## src/rtl/lsu_mem_ctrl.sv

```systemverilog
// lsu_mem_ctrl: byte-serial load/store controller in front of an 8-bit synchronous RAM
module lsu_mem_ctrl #(
    parameter int ADDR_W = 32,
    parameter int DATA_W = 32
) (
    input  logic              clk,
    input  logic              rst,
    input  logic              rdy,
    input  logic              in_misbranch,
    input  logic              in_ld_req,
    input  logic [2:0]        in_ld_size,
    input  logic [ADDR_W-1:0] in_ld_addr,
    input  logic              in_ld_signed,
    output logic              out_ld_done,
    output logic [DATA_W-1:0] out_ld_data,
    input  logic              in_st_req,
    input  logic [2:0]        in_st_size,
    input  logic [ADDR_W-1:0] in_st_addr,
    input  logic [DATA_W-1:0] in_st_data,
    output logic              out_st_done,
    input  logic [7:0]        mem_din,
    output logic [7:0]        mem_dout,
    output logic [ADDR_W-1:0] mem_a,
    output logic              mem_wr
);
    typedef enum logic [1:0] {IDLE, LOAD, STORE} state_t;
    state_t state;
    logic ld_pend, ld_sg, st_pend, wr_q, a_v, d_v, resync;
    logic [2:0] ld_sz, st_sz, ld_i, ld_k, st_i;
    logic [ADDR_W-1:0] ld_ad, st_ad, ld_a_n, st_a_n;
    logic [DATA_W-1:0] st_dat, buf_q, nb, ext, st_d_n;
    logic [7:0] sb;
    logic ld_new, ld_take, st_take, st_go, ld_go, ld_sg_n;
    logic [2:0] ld_sz_n, st_sz_n;

    function automatic logic [2:0] dec(input logic [2:0] s);
        return (s == 3'd1) ? 3'd1 : (s == 3'd2) ? 3'd2 : 3'd4;
    endfunction

    assign ld_new  = in_ld_req && !in_misbranch;
    assign ld_take = ld_new && !ld_pend && state != LOAD;
    assign st_take = in_st_req && !st_pend && state != STORE;
    assign st_go   = st_pend || in_st_req;
    assign ld_go   = (ld_pend || in_ld_req) && !in_misbranch;
    assign ld_a_n  = ld_pend ? ld_ad : in_ld_addr;
    assign ld_sz_n = ld_pend ? ld_sz : dec(in_ld_size);
    assign ld_sg_n = ld_pend ? ld_sg : in_ld_signed;
    assign st_a_n  = st_pend ? st_ad : in_st_addr;
    assign st_sz_n = st_pend ? st_sz : dec(in_st_size);
    assign st_d_n  = st_pend ? st_dat : in_st_data;
    assign nb      = buf_q | (DATA_W'(mem_din) << {ld_k, 3'b000});
    assign ext     = (ld_sz == 3'd1) ? {{(DATA_W-8){ld_sg && nb[7]}}, nb[7:0]} :
                     (ld_sz == 3'd2) ? {{(DATA_W-16){ld_sg && nb[15]}}, nb[15:0]} : nb;
    assign sb      = 8'(st_dat >> {st_i, 3'b000});
    assign mem_wr  = wr_q && rdy;

    // request slots, arbitration and the load/store sequencer
    always_ff @(posedge clk) begin
        if (rst) begin
            state <= IDLE;
            ld_pend <= 1'b0;
            st_pend <= 1'b0;
            ld_sg <= 1'b0;
            ld_sz <= 3'd0;
            st_sz <= 3'd0;
            ld_ad <= '0;
            st_ad <= '0;
            st_dat <= '0;
            ld_i <= 3'd0;
            ld_k <= 3'd0;
            st_i <= 3'd0;
            a_v <= 1'b0;
            d_v <= 1'b0;
            resync <= 1'b0;
            buf_q <= '0;
            wr_q <= 1'b0;
            out_ld_done <= 1'b0;
            out_st_done <= 1'b0;
            out_ld_data <= '0;
            mem_a <= '0;
            mem_dout <= 8'd0;
        end else begin
            out_ld_done <= 1'b0;
            out_st_done <= 1'b0;
            if (!rdy) begin
                resync <= resync || state == LOAD;
            end else begin
                if (ld_take) begin
                    ld_pend <= 1'b1;
                    ld_ad <= in_ld_addr;
                    ld_sz <= dec(in_ld_size);
                    ld_sg <= in_ld_signed;
                end
                if (st_take) begin
                    st_pend <= 1'b1;
                    st_ad <= in_st_addr;
                    st_sz <= dec(in_st_size);
                    st_dat <= in_st_data;
                end
                if (in_misbranch) ld_pend <= 1'b0;
                case (state)
                    IDLE: begin
                        if (st_go) begin
                            state <= STORE;
                            st_pend <= 1'b0;
                            st_ad <= st_a_n;
                            st_sz <= st_sz_n;
                            st_dat <= st_d_n;
                            mem_a <= st_a_n;
                            mem_dout <= st_d_n[7:0];
                            wr_q <= 1'b1;
                            st_i <= 3'd1;
                        end else if (ld_go) begin
                            state <= LOAD;
                            ld_pend <= 1'b0;
                            ld_ad <= ld_a_n;
                            ld_sz <= ld_sz_n;
                            ld_sg <= ld_sg_n;
                            mem_a <= ld_a_n;
                            ld_i <= 3'd1;
                            ld_k <= 3'd0;
                            a_v <= 1'b1;
                            d_v <= 1'b0;
                            buf_q <= '0;
                            resync <= 1'b0;
                        end
                    end
                    LOAD: begin
                        if (in_misbranch) begin
                            state <= IDLE;
                        end else if (resync) begin
                            resync <= 1'b0;
                            mem_a <= ld_ad + ADDR_W'(ld_k);
                            ld_i <= ld_k + 3'd1;
                            a_v <= 1'b1;
                            d_v <= 1'b0;
                        end else begin
                            d_v <= a_v;
                            a_v <= ld_i != ld_sz;
                            if (ld_i != ld_sz) begin
                                mem_a <= ld_ad + ADDR_W'(ld_i);
                                ld_i <= ld_i + 3'd1;
                            end
                            if (d_v) begin
                                buf_q <= nb;
                                ld_k <= ld_k + 3'd1;
                                if (ld_k == ld_sz - 3'd1) begin
                                    out_ld_data <= ext;
                                    out_ld_done <= 1'b1;
                                    state <= IDLE;
                                end
                            end
                        end
                    end
                    STORE: begin
                        if (st_i == st_sz) begin
                            wr_q <= 1'b0;
                            out_st_done <= 1'b1;
                            state <= IDLE;
                        end else begin
                            mem_a <= st_ad + ADDR_W'(st_i);
                            mem_dout <= sb;
                            st_i <= st_i + 3'd1;
                        end
                    end
                    default: state <= IDLE;
                endcase
            end
        end
    end
endmodule

```

## config.mk

```make
export PLATFORM = asap7
export DESIGN_NAME = lsu_mem_ctrl
export DESIGN_NICKNAME = d
export VERILOG_FILES = /design/src/rtl/lsu_mem_ctrl.sv
export SDC_FILE = /design/constraint.sdc
export NUM_CORES = 1
export LEC_CHECK = 0
export BUFFER_PORTS_ARGS = -buffer_cell BUFx4_ASAP7_75t_R
export CORE_ASPECT_RATIO = 1.4
export CORE_MARGIN = 1.2
export CORE_UTILIZATION = 30
export CORNER = TC
export DETAILED_ROUTE_END_ITERATION = 7
export GPL_TIMING_DRIVEN = 0
export SYNTH_ARGS = -nofsm -noshare
export SYNTH_HDL_FRONTEND = slang
export SYNTH_SLANG_ARGS = --single-unit
```

## constraint.sdc

```tcl
# times in ps, capacitances in fF
create_clock -name clk -period 880 [get_ports clk]
set_input_delay 176 -clock clk [delete_from_list [all_inputs] [get_ports clk]]
set_output_delay 176 -clock clk [all_outputs]
set_load 1 [all_outputs]
```

Word level (Yosys, flattened, before mapping)
Index checks and enable logic that the tools add are counted.
- add/subtract/negate cells: 7
- reduce and logical (&&, ||, !) cells: 32
- bitwise logic cells: 7
- eq/ne operators: 32
- mux-type cells: 98
- shift operators: 2
- operators by type and width (kind ; count):
    32-bit 2-to-1 mux ; 26
    32-bit by 3-bit adder with 32-bit output ; 3
    32-bit one-hot mux with 3 select lines ; 1
    3-bit 2-to-1 mux ; 25
    32-bit one-hot mux with 2 select lines ; 1
    32-bit OR ; 1
    8-bit by 6-bit << shifter with 32-bit output ; 1
    32-bit by 6-bit >> shifter with 8-bit output ; 1
    1-bit 2-to-1 mux ; 27
    6-bit AND reduction ; 4
    3-bit != test, second input constant ; 7
    2-bit != test, second input constant ; 9
    3-bit one-hot mux with 2 select lines ; 3
    8-bit 2-to-1 mux ; 2
    8-bit one-hot mux with 2 select lines ; 1
    2-bit 2-to-1 mux ; 7
    4-bit AND reduction ; 3
    3-bit by 1-bit adder with 3-bit output, second input constant ; 3
    3-bit by 1-bit == test with 1-bit output, second input constant ; 3
    3-bit by 2-bit == test with 1-bit output, second input constant ; 3
    1-bit logical AND ; 9
    1-bit one-hot mux with 2 select lines ; 4
    7-bit AND reduction ; 1
    3-bit == test ; 2
    19 further kinds ; 31
- input bits: 117
- register bits after elaboration: 226

Longest topological paths before layout
Gate-level depths: netlist of the first run.
- depth in word-level cells: 9
- depth in mapped cells: 11
- mapped depth without buffers: 9

Least setup slack after synthesis of the first run
No wires, ideal clock.
- path type: input port to flip-flop
- from: input port in_st_req
- to: register mem_a[25]
- required time: 862.6 ps
- cell stages on the path: 9
- arrival time: 421.2 ps
- setup slack: 441.4 ps
- path buffers: 3
- library setup time: 17.4 ps
- cell sequence: BUFx2 INVx1 AND3x1 AO221x1 OR3x1 BUFx2 BUFx2 AO221x1 OA21x2
- cells in the longest elaborated chain, start to end: 3
- elaborated cells on any way between the ends: 5
- classes of those cells: eq/ne (1); mux (2); reduce/logical (2)
- RTL lines (element ; line ; RTL):
    from (decl) ; 16 ; input logic in_st_req,
    1-bit logical OR (*) ; 43 ; assign st_go = st_pend || in_st_req;
    3-bit != test (no source line) / 32-bit 2-to-1 mux (equally long branches) ; - ;
    6-bit AND reduction (no source line) / 32-bit one-hot mux with 3 select lines (equally long branches) ; - ;
    to (signal assigned) ; 109 ; mem_a <= st_a_n;
    to (signal assigned) ; 119 ; mem_a <= ld_a_n;
    to (signal assigned) ; 133 ; mem_a <= ld_ad + ADDR_W'(ld_k);
    to (decl) ; 23 ; output logic [ADDR_W-1:0] mem_a,
Every way passes the cells marked *; elsewhere a longest branch is shown, timed or not.
A chain may end at the register's enable or synchronous reset.

Worst setup path after layout of the first run
- from: register st_i[1]
- to: register mem_a[30]
- cells in the longest elaborated chain, start to end: 3
- elaborated cells on any way between the ends: 6
- classes of those cells: add/sub (1); eq/ne (2); mux (2); reduce/logical (1)
- RTL lines (element ; line ; RTL):
    from (decl) ; 29 ; logic [2:0] ld_sz, st_sz, ld_i, ld_k, st_i;
    from (signal assigned) ; 163 ; st_i <= st_i + 3'd1;
    32-bit by 3-bit adder with 32-bit output / 3-bit == test (equally long branches) ; 161, 156 ;
    32-bit 2-to-1 mux / 2-bit != test (equally long branches) ; - ;
    32-bit one-hot mux with 3 select lines / 6-bit AND reduction (equally long branches) ; - ;
    to (signal assigned) ; 109 ;
    to (signal assigned) ; 119 ;
    to (signal assigned) ; 161 ; mem_a <= st_ad + ADDR_W'(st_i);
Several ways; a longest one is shown, not always the timed one. The select of a mux whose other input is x is not followed.

==> results by group, run 1 <==
Timing
  • Period utilisation layout: 52.45%
  • Slew Viols, Final: 0
  • Setup clock skew after layout: ~9 ps
  • Actual slew at the worst max-slew pin: ~100 ps
  • Worst relative slew slack: between 60% and 70%
  • FMAX: around 2200 MHz
  • RSZ-0062 raised after global routing: false
  • Final Hold Fails: 0
  • Setup violators final: 0
  • Sum Neg Setup Slack: 0 ps
  • Minimum clock period: roughly 460 ps

Logic synthesis
  • Mean Syn Cell Area: ~0.13 um^2
  • Gate count after technology mapping: 1,553
  • Main synth FF type: DFFHQNx1
  • #FFs+latches synth: about 230
  • Top-area cell type share of the netlist area: around a third
  • Mapped cell area: 194.7 um^2
  • Commonest cells post-synth: DFFHQNx1 (226), OA211x2 (197), NAND2x1 (194), BUFx2 (144), INVx1 (137)
  • Sequential cell area fraction in the yosys report: between 30% and 40%
  • Cell taking the most area after synthesis: DFFHQNx1
  • Area contributors post-synth: DFFHQNx1 (34%), OA211x2 (12%), NAND2x1 (8.7%)
  • Library cells used by synthesis: 38
  • Syn Nets: about 1,700
  • Cell with the most instances after synthesis: DFFHQNx1
  • Syn. warnings: 1
  • Asr flop ratio synth: 0%

Placed design
  • I/O Buffers: roughly 190
  • Placed cell area: approximately 220 um^2
  • Gpl congestion: between 0.6 and 0.7
  • DP HPWL: between 4000 and 5000 um

Min path
  • Hold Startpoint: buf_q[24]
  • Worst Hold Class: reg -> reg
  • Hold Crit Depth: 1
  • Worst Hold Path EP: buf_q[24]

Worst setup path
  • Max Fanout on Critical Path: 10
  • Startpoint types: flop
  • Reg2Reg Depth: 11
  • Worst Path Arrival: between 500 and 600 ps
  • Type of the worst setup path: reg -> reg
  • CP Data Required Time: 951 ps
  • Reg2reg setup slack: around 420 ps
  • Reg-to-reg critical path endpoint: mem_a[30]
  • CP Capture Type: flop
  • FF-to-FF Start: st_i[1]

Layout
  • Fillers: roughly 3,000
  • Layout area overhead: 16.54%
  • Post-layout instance area: between 200 and 250 um^2
  • # diodes: 0
  • Final core utilization: 35.31%
  • # nets final: 1,876
  • Share of layout cells above drive strength 1: a little over two fifths

Routing
  • DRT antenna net count: 0
  • Routed WL: just under 6000 um
  • Average wire per cell in the routed design: ~3 um
  • Vias/cell: 7.784
  • DR DRC count: 0
  • DR pass1 iterations: 4
  • DR vias: 15,480
  • 1st-iter DRT viols: 364

Clock network
  • CTS tree: built
  • Clk slew on worst S/H paths: about 19 ps
  • Cts hold-fix bufs: 0
  • Clk root buf: BUFx8
  • Clock Path Buffers: 3
  • Post-cts sizing count: 0
  • Total CTS buffers: 15
  • Num Clock Sinks: 226
  • Post CTS Setup Buffer Count: 0
  • H-tree levels: 1
  • Worst-Skew Late Latency: roughly 87 ps

Die
  • Die Y-Extent: 32.54 um
  • Die W: 23.93 um
  • Initial core utilization: between 30% and 40%
  • CORE AREA: roughly 640 um^2
  • # IOs: roughly 190
  • FP Rows: between 100 and 150
  • Area of the die: between 700 and 800 um^2

Flow run
  • # Max-Cap Violations: 0

Global route
  • First-pass GRT wire length: 8449 um
  • Pin count of the biggest net entering global routing: 24
  • Vias in the first global route: about 14,000
  • GRT overflow: 0
  • GRT Util Overall: around 8.8%

Power
  • Overall Power: roughly 0.00079 W
  • Leakage power: between 200 and 250 nW
  • Peak VDD IR: between 2000 and 2500 uV
  • Power density over the cells: 3478 nW/um^2

Run status
  • Outcome: finished clean
## through the flow
stage          setup slack [ps]  hold slack, ps  std cells
6_report                  418.5           52.88       1989
5_1_grt                   403.8           53.86       1989
4_1_cts                   420.9           53.56       1989
3_5_place_dp              372.1           53.58       1963
3_3_place_gp              375.2           52.95       1963
2_1_floorplan             441.4           51.85       1553
## layer usage
layer / part of all wire (%) / track usage (%) / vias to the layer above / wire length (um)
M7: 0 / 0 / - / 0
M6: 0 / 0 / 0 / 0
M5: 3.8 / 2.197 / 0 / 222
M4: 9.4 / 2.247 / 142 / 556
M3: 50 / 18.74 / 889 / 2968
M2: 37 / 19.13 / 8565 / 2168
M1: - / - / 5887 / -
## cell usage in the layout (no fill, tap or decap), drive strengths merged, types with 2 or more instances in the layout
cell type / synthesis / final
AND2: 30 / 30
AND3: 51 / 51
AND4: 8 / 8
AND5: 2 / 2
AO21: 78 / 78
AO211: 4 / 4
AO221: 24 / 24
AO32: 5 / 5
AOI21: 31 / 31
AOI211: 12 / 12
AOI221: 31 / 31
BUF: 147 / 357
DFFHQN: 226 / 226
INV: 137 / 140
MAJ: 2 / 2
NAND2: 194 / 194
NAND3: 2 / 2
NOR2: 59 / 59
NOR3: 6 / 6
OA21: 69 / 69
OA211: 197 / 197
OA31: 3 / 3
OAI21: 14 / 14
OR2: 24 / 24
OR3: 103 / 103
OR4: 34 / 34
OR5: 7 / 7
XNOR2: 20 / 20
XOR2: 26 / 26
## how the worst max path moves through the flow
| stage | to | start |
|---|---|---|
| 6_report | mem_a[30] | st_i[1] |
| 5_1_grt | mem_a[30] | st_i[1] |
| 4_1_cts | mem_wr | rdy |
| 3_5_place_dp | mem_a[25] | in_st_req |
| 3_3_place_gp | mem_a[25] | in_st_req |
| 2_1_floorplan | mem_a[25] | in_st_req |
## layout make-up
cell class | count | area (um^2) | area share, %
multi-input combinational | 1043 | 111.9 | 49.32
sequential | 226 | 65.90 | 29.05
timing repair buffer | 188 | 19.19 | 8.458
buffer | 147 | 10.88 | 4.794
tap | 222 | 6.474 | 2.853
inverter | 137 | 5.992 | 2.641
clock buffer | 22 | 5.861 | 2.584
clock inverter | 4 | 0.6707 | 0.2956
## registers in the layout, summed over array words and instances, names as in the netlist, 2 cells and up
signal       count
st_ad           32
mem_dout         8
st_sz            3
ld_k             3
out_ld_data     32
ld_i             3
mem_a           32
buf_q           32
ld_sz            3
state            2
st_dat          32
ld_ad           32
st_i             3
## worst max-delay path: stages (launching register included)
cell	delay, ps
DFFHQNx1	49
BUFx3	31
BUFx2	37
INVx1	31
FAx1	33
MAJx2	38
OR2x2	32
OR5x1	62
OR4x1	44
XOR2x2	36
AOI221x1	24
AOI221x1	21
## power by group
part / internal, W / switching (W) / leakage [nW]
clock network: 0.000143 / 0.000119 / 9.66
logic: 0.0000911 / 0.0000883 / 153
registers: 0.000332 / 0.0000149 / 50.3
## logic make-up (layout without fill, tap and decap cells)
family / count (synthesis) / after routing / share of synthesized area, %
AND/OR/NAND/NOR: 520 / 520 / 24.12
AO/OA/AOI/OAI: 474 / 474 / 29.34
buffers and inverters: 284 / 498 / 8.665
flip-flops: 226 / 226 / 33.85
XOR/XNOR: 46 / 46 / 3.790
adder cells (fa/ha/maj): 3 / 3 / 0.2397
Power figures use the tool's default switching activity.
==> run 2, diff against run 1 <==
clock period = 380 ps   (was 880 ps; I/O delays follow)
==> results by group, run 2 (synthesis gave the netlist of run 1 again) <==
Run status
  • Outcome: finished with violations (was finished clean)
  • Failing checks: negative setup slack

Power
  • Power density over the cells: 7914 nW/um^2 (was 3478 nW/um^2)
  • Flop pwr share: 43.9% (was 44.0%)
  • Pint: 0.001311 W (was 0.0005663 W)
  • Clock share of power: 32.8% (was 33.3%)
  • Overall Power: 0.001827 W (was 0.0007891 W)
  • Psw: 0.0005158 W (was 0.0002226 W)
  • Comb pwr share: 23.3% (was 22.8%)
  • Peak VDD IR: 4475 uV (was 2090 uV)
  • Switch share: 28.23% (was 28.21%)
  • Leakage power: 222.8 nW (was 212.8 nW)

Routing
  • Vias/cell: 7.797 (was 7.784)
  • DR vias: 15,740 (was 15,480)
  • Average wire per cell in the routed design: 2.939 um (was 2.974 um)
  • DRT antenna net count: 0 (unchanged)
  • DR pass1 iterations: 4 (unchanged)
  • 1st-iter DRT viols: 416 (was 364)
  • DR DRC count: 0 (unchanged)
  • Routed WL: 5934 um (was 5916 um)

Die
  • Area of the die: 778.7 um^2 (unchanged)
  • Die W: 23.93 um (unchanged)
  • Die Y-Extent: 32.54 um (unchanged)
  • FP Rows: 111 (unchanged)
  • CORE AREA: 642.5 um^2 (unchanged)
  • # IOs: 192 (unchanged)
  • Initial core utilization: 30.30% (unchanged)

Worst setup path
  • Startpoint types: flop (unchanged)
  • CP max stage cell: DFFHQNx1 (was OR5x1)
  • CP Capture Type: flop (unchanged)
  • Worst Path Arrival: 468 ps (was 532 ps)
  • CP Cell Sequence: BUFx6f > BUFx6f > OA222x2 > OR4x1 > BUFx6f > BUFx12f > OR4x1 > XOR2x2 > AO221x1 > AO21x1 > OA211x2 (was BUFx3 > BUFx2 > INVx1 > FAx1 > MAJx2 > OR2x2 > OR5x1 > OR4x1 > XOR2x2 > AOI221x1 > AOI221x1)
  • Type of the worst setup path: reg -> reg (unchanged)
  • Max Fanout on Critical Path: 7 (was 10)
  • Most used cell, CP: BUFx6f (was AOI221x1)
  • Critical path's largest stage delay: 54 ps (was 62 ps)
  • CP Data Required Time: 456 ps (was 951 ps)

Timing
  • Final Hold Fails: 0 (unchanged)
  • Setup clock skew after layout: 8.996 ps (was 9.015 ps)
  • Slew Viols, Final: 0 (unchanged)
  • FMAX: 2551 MHz (was 2167 MHz)
  • Hold slack: 25.08 ps (was 52.88 ps)
  • Period utilisation layout: 103.2% (was 52.45%)
  • Final WS setup: -12.06 ps (was 418.5 ps)
  • Setup violators final: 9 (was 0)
  • Actual slew at the worst max-slew pin: 93.09 ps (was 100.2 ps)
  • Worst relative slew slack: 70.91% (was 68.68%)
  • Minimum clock period: 392.1 ps (was 461.5 ps)
  • RSZ-0062 raised after global routing: true (was false)

Layout
  • Fillers: 3,127 (was 3,079)
  • Layout area overhead: 18.58% (was 16.54%)
  • Share of layout cells above drive strength 1: 43.52% (was 41.88%)
  • Final core utilization: 35.93% (was 35.31%)
  • Most frequent cells in the layout: DFFHQNx1 (223), OA211x2 (197), NAND2x1 (194) (was DFFHQNx1 (226), OA211x2 (197), NAND2x1 (194))
  • # nets final: 1,906 (was 1,876)
  • # diodes: 0 (unchanged)
  • Commonest non-fill, non-tap cell in the layout: DFFHQNx1 (unchanged)

Clock network
  • H-tree levels: 1 (unchanged)
  • Clock Path Buffers: 3 (unchanged)
  • Cts hold-fix bufs: 0 (unchanged)
  • Num Clock Sinks: 226 (unchanged)
  • Clk slew on worst S/H paths: 20 ps (was 19 ps)
  • Clk root buf: BUFx8 (unchanged)
  • CTS tree: built (unchanged)
  • Total CTS buffers: 15 (unchanged)
  • Worst-Skew Late Latency: 87 ps (about the same)

Global route
  • GRT Util Overall: 8.798% (was 8.762%)
  • First-pass GRT wire length: 8493 um (was 8449 um)
  • GRT overflow: 0 (unchanged)
  • Vias in the first global route: 13,790 (was 13,700)
  • Pin count of the biggest net entering global routing: 24 (unchanged)

Min path
  • Worst Hold Class: in -> reg (was reg -> reg)

Placed design
  • I/O Buffers: 188 (unchanged)
  • DP HPWL: 4779 um (was 4797 um)
  • Gpl congestion: 0.6205 (was 0.6341)

Flow run
  • # Max-Cap Violations: 0 (unchanged)
run 2: power groups by stage:
stage | combinational [W] | sequential (W) | clock (W)
2_1_floorplan | 0.000291 | 0.000822 | 0
3_3_place_gp | 0.000414 | 0.000828 | 0
3_5_place_dp | 0.000415 | 0.000828 | 0
4_1_cts | 0.000423 | 0.000803 | 0.000605
5_1_grt | 0.000443 | 0.000804 | 0.000625
6_report | 0.000425 | 0.000802 | 0.000599
run 2: timing repair:
| item | in CTS | in global routing |
|---|---|---|
| cloned | 0 | 0 |
| resized for setup | 21 | 15 |
| pin swaps | 18 | 20 |
| setup buffers | 20 | 12 |
| endpoints found under the setup margin | 37 | 38 |
run 2: worst paths after layout:
kind	to	depth (start not counted)	start	slack (ps)
hold reg to reg	buf_q[24]	1	buf_q[24]	53
hold / removal	st_dat[22]	2	in_st_data[22]	25
setup reg to reg	mem_a[9]	11	st_i[1]	-12
setup / recovery	mem_a[9]	11	st_i[1]	-12
run 2: stage by stage:
step | area (um^2) | instances | setup TNS (ps) | setup slack (ps)
floorplan | 194.8 | 1553 | -6.027 | -6.027
global placement | 220.5 | 1963 | -530.8 | -45.27
detailed placement | 220.5 | 1963 | -565.9 | -45.35
CTS | 229.5 | 2008 | -43.36 | -13.40
global route | 230.8 | 2019 | -81.99 | -13.99
finish | 230.8 | 2019 | -46.67 | -12.06
run 2: final cells by class:
type / instances / area [um^2] / share of cell area (%)
plain buffers: 145 / 11.39 / 4.933
clock buffers: 22 / 5.774 / 2.501
clock inverters: 4 / 0.6415 / 0.2779
inverters: 137 / 6.124 / 2.653
multi-input cells: 1043 / 112.3 / 48.64
flip-flops and latches: 226 / 65.95 / 28.57
well taps: 222 / 6.474 / 2.804
repair buffers: 220 / 22.22 / 9.625
run 2: metal layers:
layer / routed length [um] / global-route usage (%) / vias to the layer above
M7: 0 / 0 / -
M4: 529 / 2.067 / 140
M1: - / - / 5946
M2: 2168 / 19.20 / 8704
M3: 3039 / 19.16 / 951
M5: 196 / 1.951 / 2
M6: 0 / 0 / 0
run 2: critical path: cells and delay by family (launching register included):
family,cells,cell delay [ps]
AND/OR/NAND/NOR,2,85
buffers and inverters,4,87
flip-flops,1,54
XOR/XNOR,1,28
AO/OA/AOI/OAI,4,122
==> run 3, diff against run 2 <==
CORE_UTILIZATION = 42   (was 30)
==> results by group, run 3 (synthesis gave the netlist of run 1 again) <==
Global route
  • First-pass GRT wire length: 8280 um (was 8493 um)
  • Pin count of the biggest net entering global routing: 24 (unchanged)
  • GRT Util Overall: 11.55% (was 8.798%)
  • Vias in the first global route: 13,870 (was 13,790)
  • GRT overflow: 0 (unchanged)

Timing
  • Slew Viols, Final: 0 (unchanged)
  • Setup clock skew after layout: 8.902 ps (was 8.996 ps)
  • RSZ-0062 raised after global routing: true (unchanged)
  • Final Hold Fails: 0 (unchanged)
  • Actual slew at the worst max-slew pin: 106.9 ps (was 93.09 ps)
  • Minimum clock period: 402.1 ps (was 392.1 ps)
  • Hold slack: 27.92 ps (was 25.08 ps)
  • FMAX: 2487 MHz (was 2551 MHz)
  • Final WS setup: -22.12 ps (was -12.06 ps)
  • Period utilisation layout: 105.8% (was 103.2%)
  • Worst relative slew slack: 66.60% (was 70.91%)
  • Setup violators final: 11 (was 9)

Run status
  • Failing checks: negative setup slack (unchanged)
  • Outcome: finished with violations (unchanged)

Layout
  • Layout area overhead: 17.96% (was 18.58%)
  • Most frequent cells in the layout: DFFHQNx1 (224), OA211x2 (197), NAND2x1 (194) (was DFFHQNx1 (223), OA211x2 (197), NAND2x1 (194))
  • # nets final: 1,906 (unchanged)
  • # diodes: 0 (unchanged)
  • Share of layout cells above drive strength 1: 43.49% (was 43.52%)
  • Commonest non-fill, non-tap cell in the layout: DFFHQNx1 (unchanged)
  • Post-layout instance area: 229.6 um^2 (was 230.8 um^2)

Die
  • Die Y-Extent: 27.87 um (was 32.54 um)
  • Area of the die: 574.0 um^2 (was 778.7 um^2)
  • Initial core utilization: 42.73% (was 30.30%)
  • Die W: 20.60 um (was 23.93 um)
  • CORE AREA: 455.6 um^2 (was 642.5 um^2)
  • FP Rows: 93 (was 111)
  • # IOs: 192 (unchanged)

Clock network
  • Clk root buf: BUFx8 (unchanged)
  • Num Clock Sinks: 226 (unchanged)
  • Worst-Skew Late Latency: 85 ps (was 87 ps)
  • CTS tree: built (unchanged)
  • Clk slew on worst S/H paths: 16 ps (was 20 ps)
  • Clock Path Buffers: 3 (unchanged)
  • Cts hold-fix bufs: 0 (unchanged)
  • Total CTS buffers: 14 (was 15)
  • H-tree levels: 1 (unchanged)

Power
  • Leakage power: 222.6 nW (was 222.8 nW)
  • Power density over the cells: 7932 nW/um^2 (was 7914 nW/um^2)
  • Peak VDD IR: 3660 uV (was 4475 uV)
  • Overall Power: 0.001821 W (was 0.001827 W)

Routing
  • DRT antenna net count: 0 (unchanged)
  • Average wire per cell in the routed design: 2.869 um (was 2.939 um)
  • DR DRC count: 0 (unchanged)
  • Vias/cell: 7.818 (was 7.797)
  • DR vias: 15,500 (was 15,740)
  • Routed WL: 5687 um (was 5934 um)
  • 1st-iter DRT viols: 394 (was 416)
  • DR pass1 iterations: 4 (unchanged)

Worst setup path
  • Most used cell, CP: AOI221x1 (was BUFx6f)
  • CP delay by family, top: simple AND/OR/NAND/NOR gates (was compound AO/OA/AOI/OAI gates)
  • Reg2Reg Depth: 10 (was 11)
  • CP Capture Type: flop (unchanged)
  • Bufs and invs on worst path: 1 (was 4)
  • FF-to-FF Start: st_i[0] (was st_i[1])
  • Type of the worst setup path: reg -> reg (unchanged)
  • CP Data Required Time: 443 ps (was 456 ps)
  • Reg-to-reg critical path endpoint: mem_a[30] (was mem_a[9])
  • CP max stage cell: DFFHQNx2 (was DFFHQNx1)
  • Worst Path Arrival: 465 ps (was 468 ps)
  • Startpoint types: flop (unchanged)
  • CP Cell Sequence: BUFx6f > NOR2x2 > FAx1 > MAJx2 > OR2x6 > OR5x1 > OR4x1 > XOR2x2 > AOI221x1 > AOI221x1 (was BUFx6f > BUFx6f > OA222x2 > OR4x1 > BUFx6f > BUFx12f > OR4x1 > XOR2x2 > AO221x1 > AO21x1 > OA211x2)
  • Max Fanout on Critical Path: 3 (was 7)
  • Critical path's largest stage delay: 66 ps (was 54 ps)
  • Reg2reg setup slack: -22 ps (was -12 ps)

Placed design
  • Dpl ws: -52.75 ps (was -45.35 ps)
  • Placed cell area: 219.5 um^2 (was 220.5 um^2)
  • Gpl congestion: 0.6114 (was 0.6205)
  • DP HPWL: 4531 um (was 4779 um)
  • I/O Buffers: 188 (unchanged)

Min path
  • Worst Hold Class: in -> reg (unchanged)
  • Hold Crit Depth: 2 (unchanged)
  • Hold Startpoint: rdy (was in_st_data[22])
  • Worst Hold Path EP: out_st_done (was st_dat[22])

Flow run
  • # Max-Cap Violations: 0 (unchanged)
## run 3: cell count changes in the layout (fill, tap and decap cells not counted), moves of 2 or more
cell / previous run / this run
AND2x2: 30 / 28
AND2x4: 0 / 2
BUFx2: 131 / 135
BUFx3: 35 / 32
BUFx6f: 8 / 10
## run 3: worst max-delay path by stage
stage,from,end,slack [ps],cells after the start
2_1_floorplan,st_i[0],mem_a[30],-6,10
6_report,st_i[0],mem_a[30],-22,10
5_1_grt,st_i[0],mem_a[30],-26,10
4_1_cts,st_i[1],mem_a[30],-21,11
3_3_place_gp,st_i[0],mem_a[30],-54,10
3_5_place_dp,st_i[0],mem_a[30],-53,10
## run 3: area by class of cell
class | instances | area, um^2
Buffer | 146 | 11.56
Clock buffer | 23 | 6.080
Clock inverter | 1 | 0.07290
Fill cell | 2440 | 226.0
Inverter | 137 | 6.124
Multi-Input combinational cell | 1043 | 112.4
Sequential cell | 226 | 65.93
Tap cell | 186 | 5.424
Timing Repair Buffer | 220 | 22.03
## run 3: power by group
| part | internal [W] | total (W) | switching, W |
|---|---|---|---|
| clock network | 0.000336 | 0.000594 | 0.000258 |
| logic | 0.000218 | 0.000425 | 0.000207 |
| registers | 0.000769 | 0.000802 | 0.0000330 |
| total | 0.00132 | 0.00182 | 0.000498 |
## run 3: layer usage
layer	global-route usage (%)	wire, um
M2	25.73	2157
M3	25.22	2866
M4	2.512	494
M5	2.276	169
M6	0	0
M7	0	0
## run 3: stage by stage
step	util (%)	instances	setup TNS [ps]
floorplan	-	1553	-6.027
global placement	48.17	1927	-719.3
detailed placement	48.17	1927	-726.9
CTS	50.13	1969	-34.78
global route	50.40	1982	-197.4
finish	50.40	1982	-129.3
## run 3: timing repair
| action | CTS | global route |
|---|---|---|
| pin swaps | 16 | 27 |
| gates resized for setup | 34 | 4 |
| setup buffers | 18 | 14 |
| cloned | 0 | 1 |
| setup endpoints to repair | 38 | 28 |
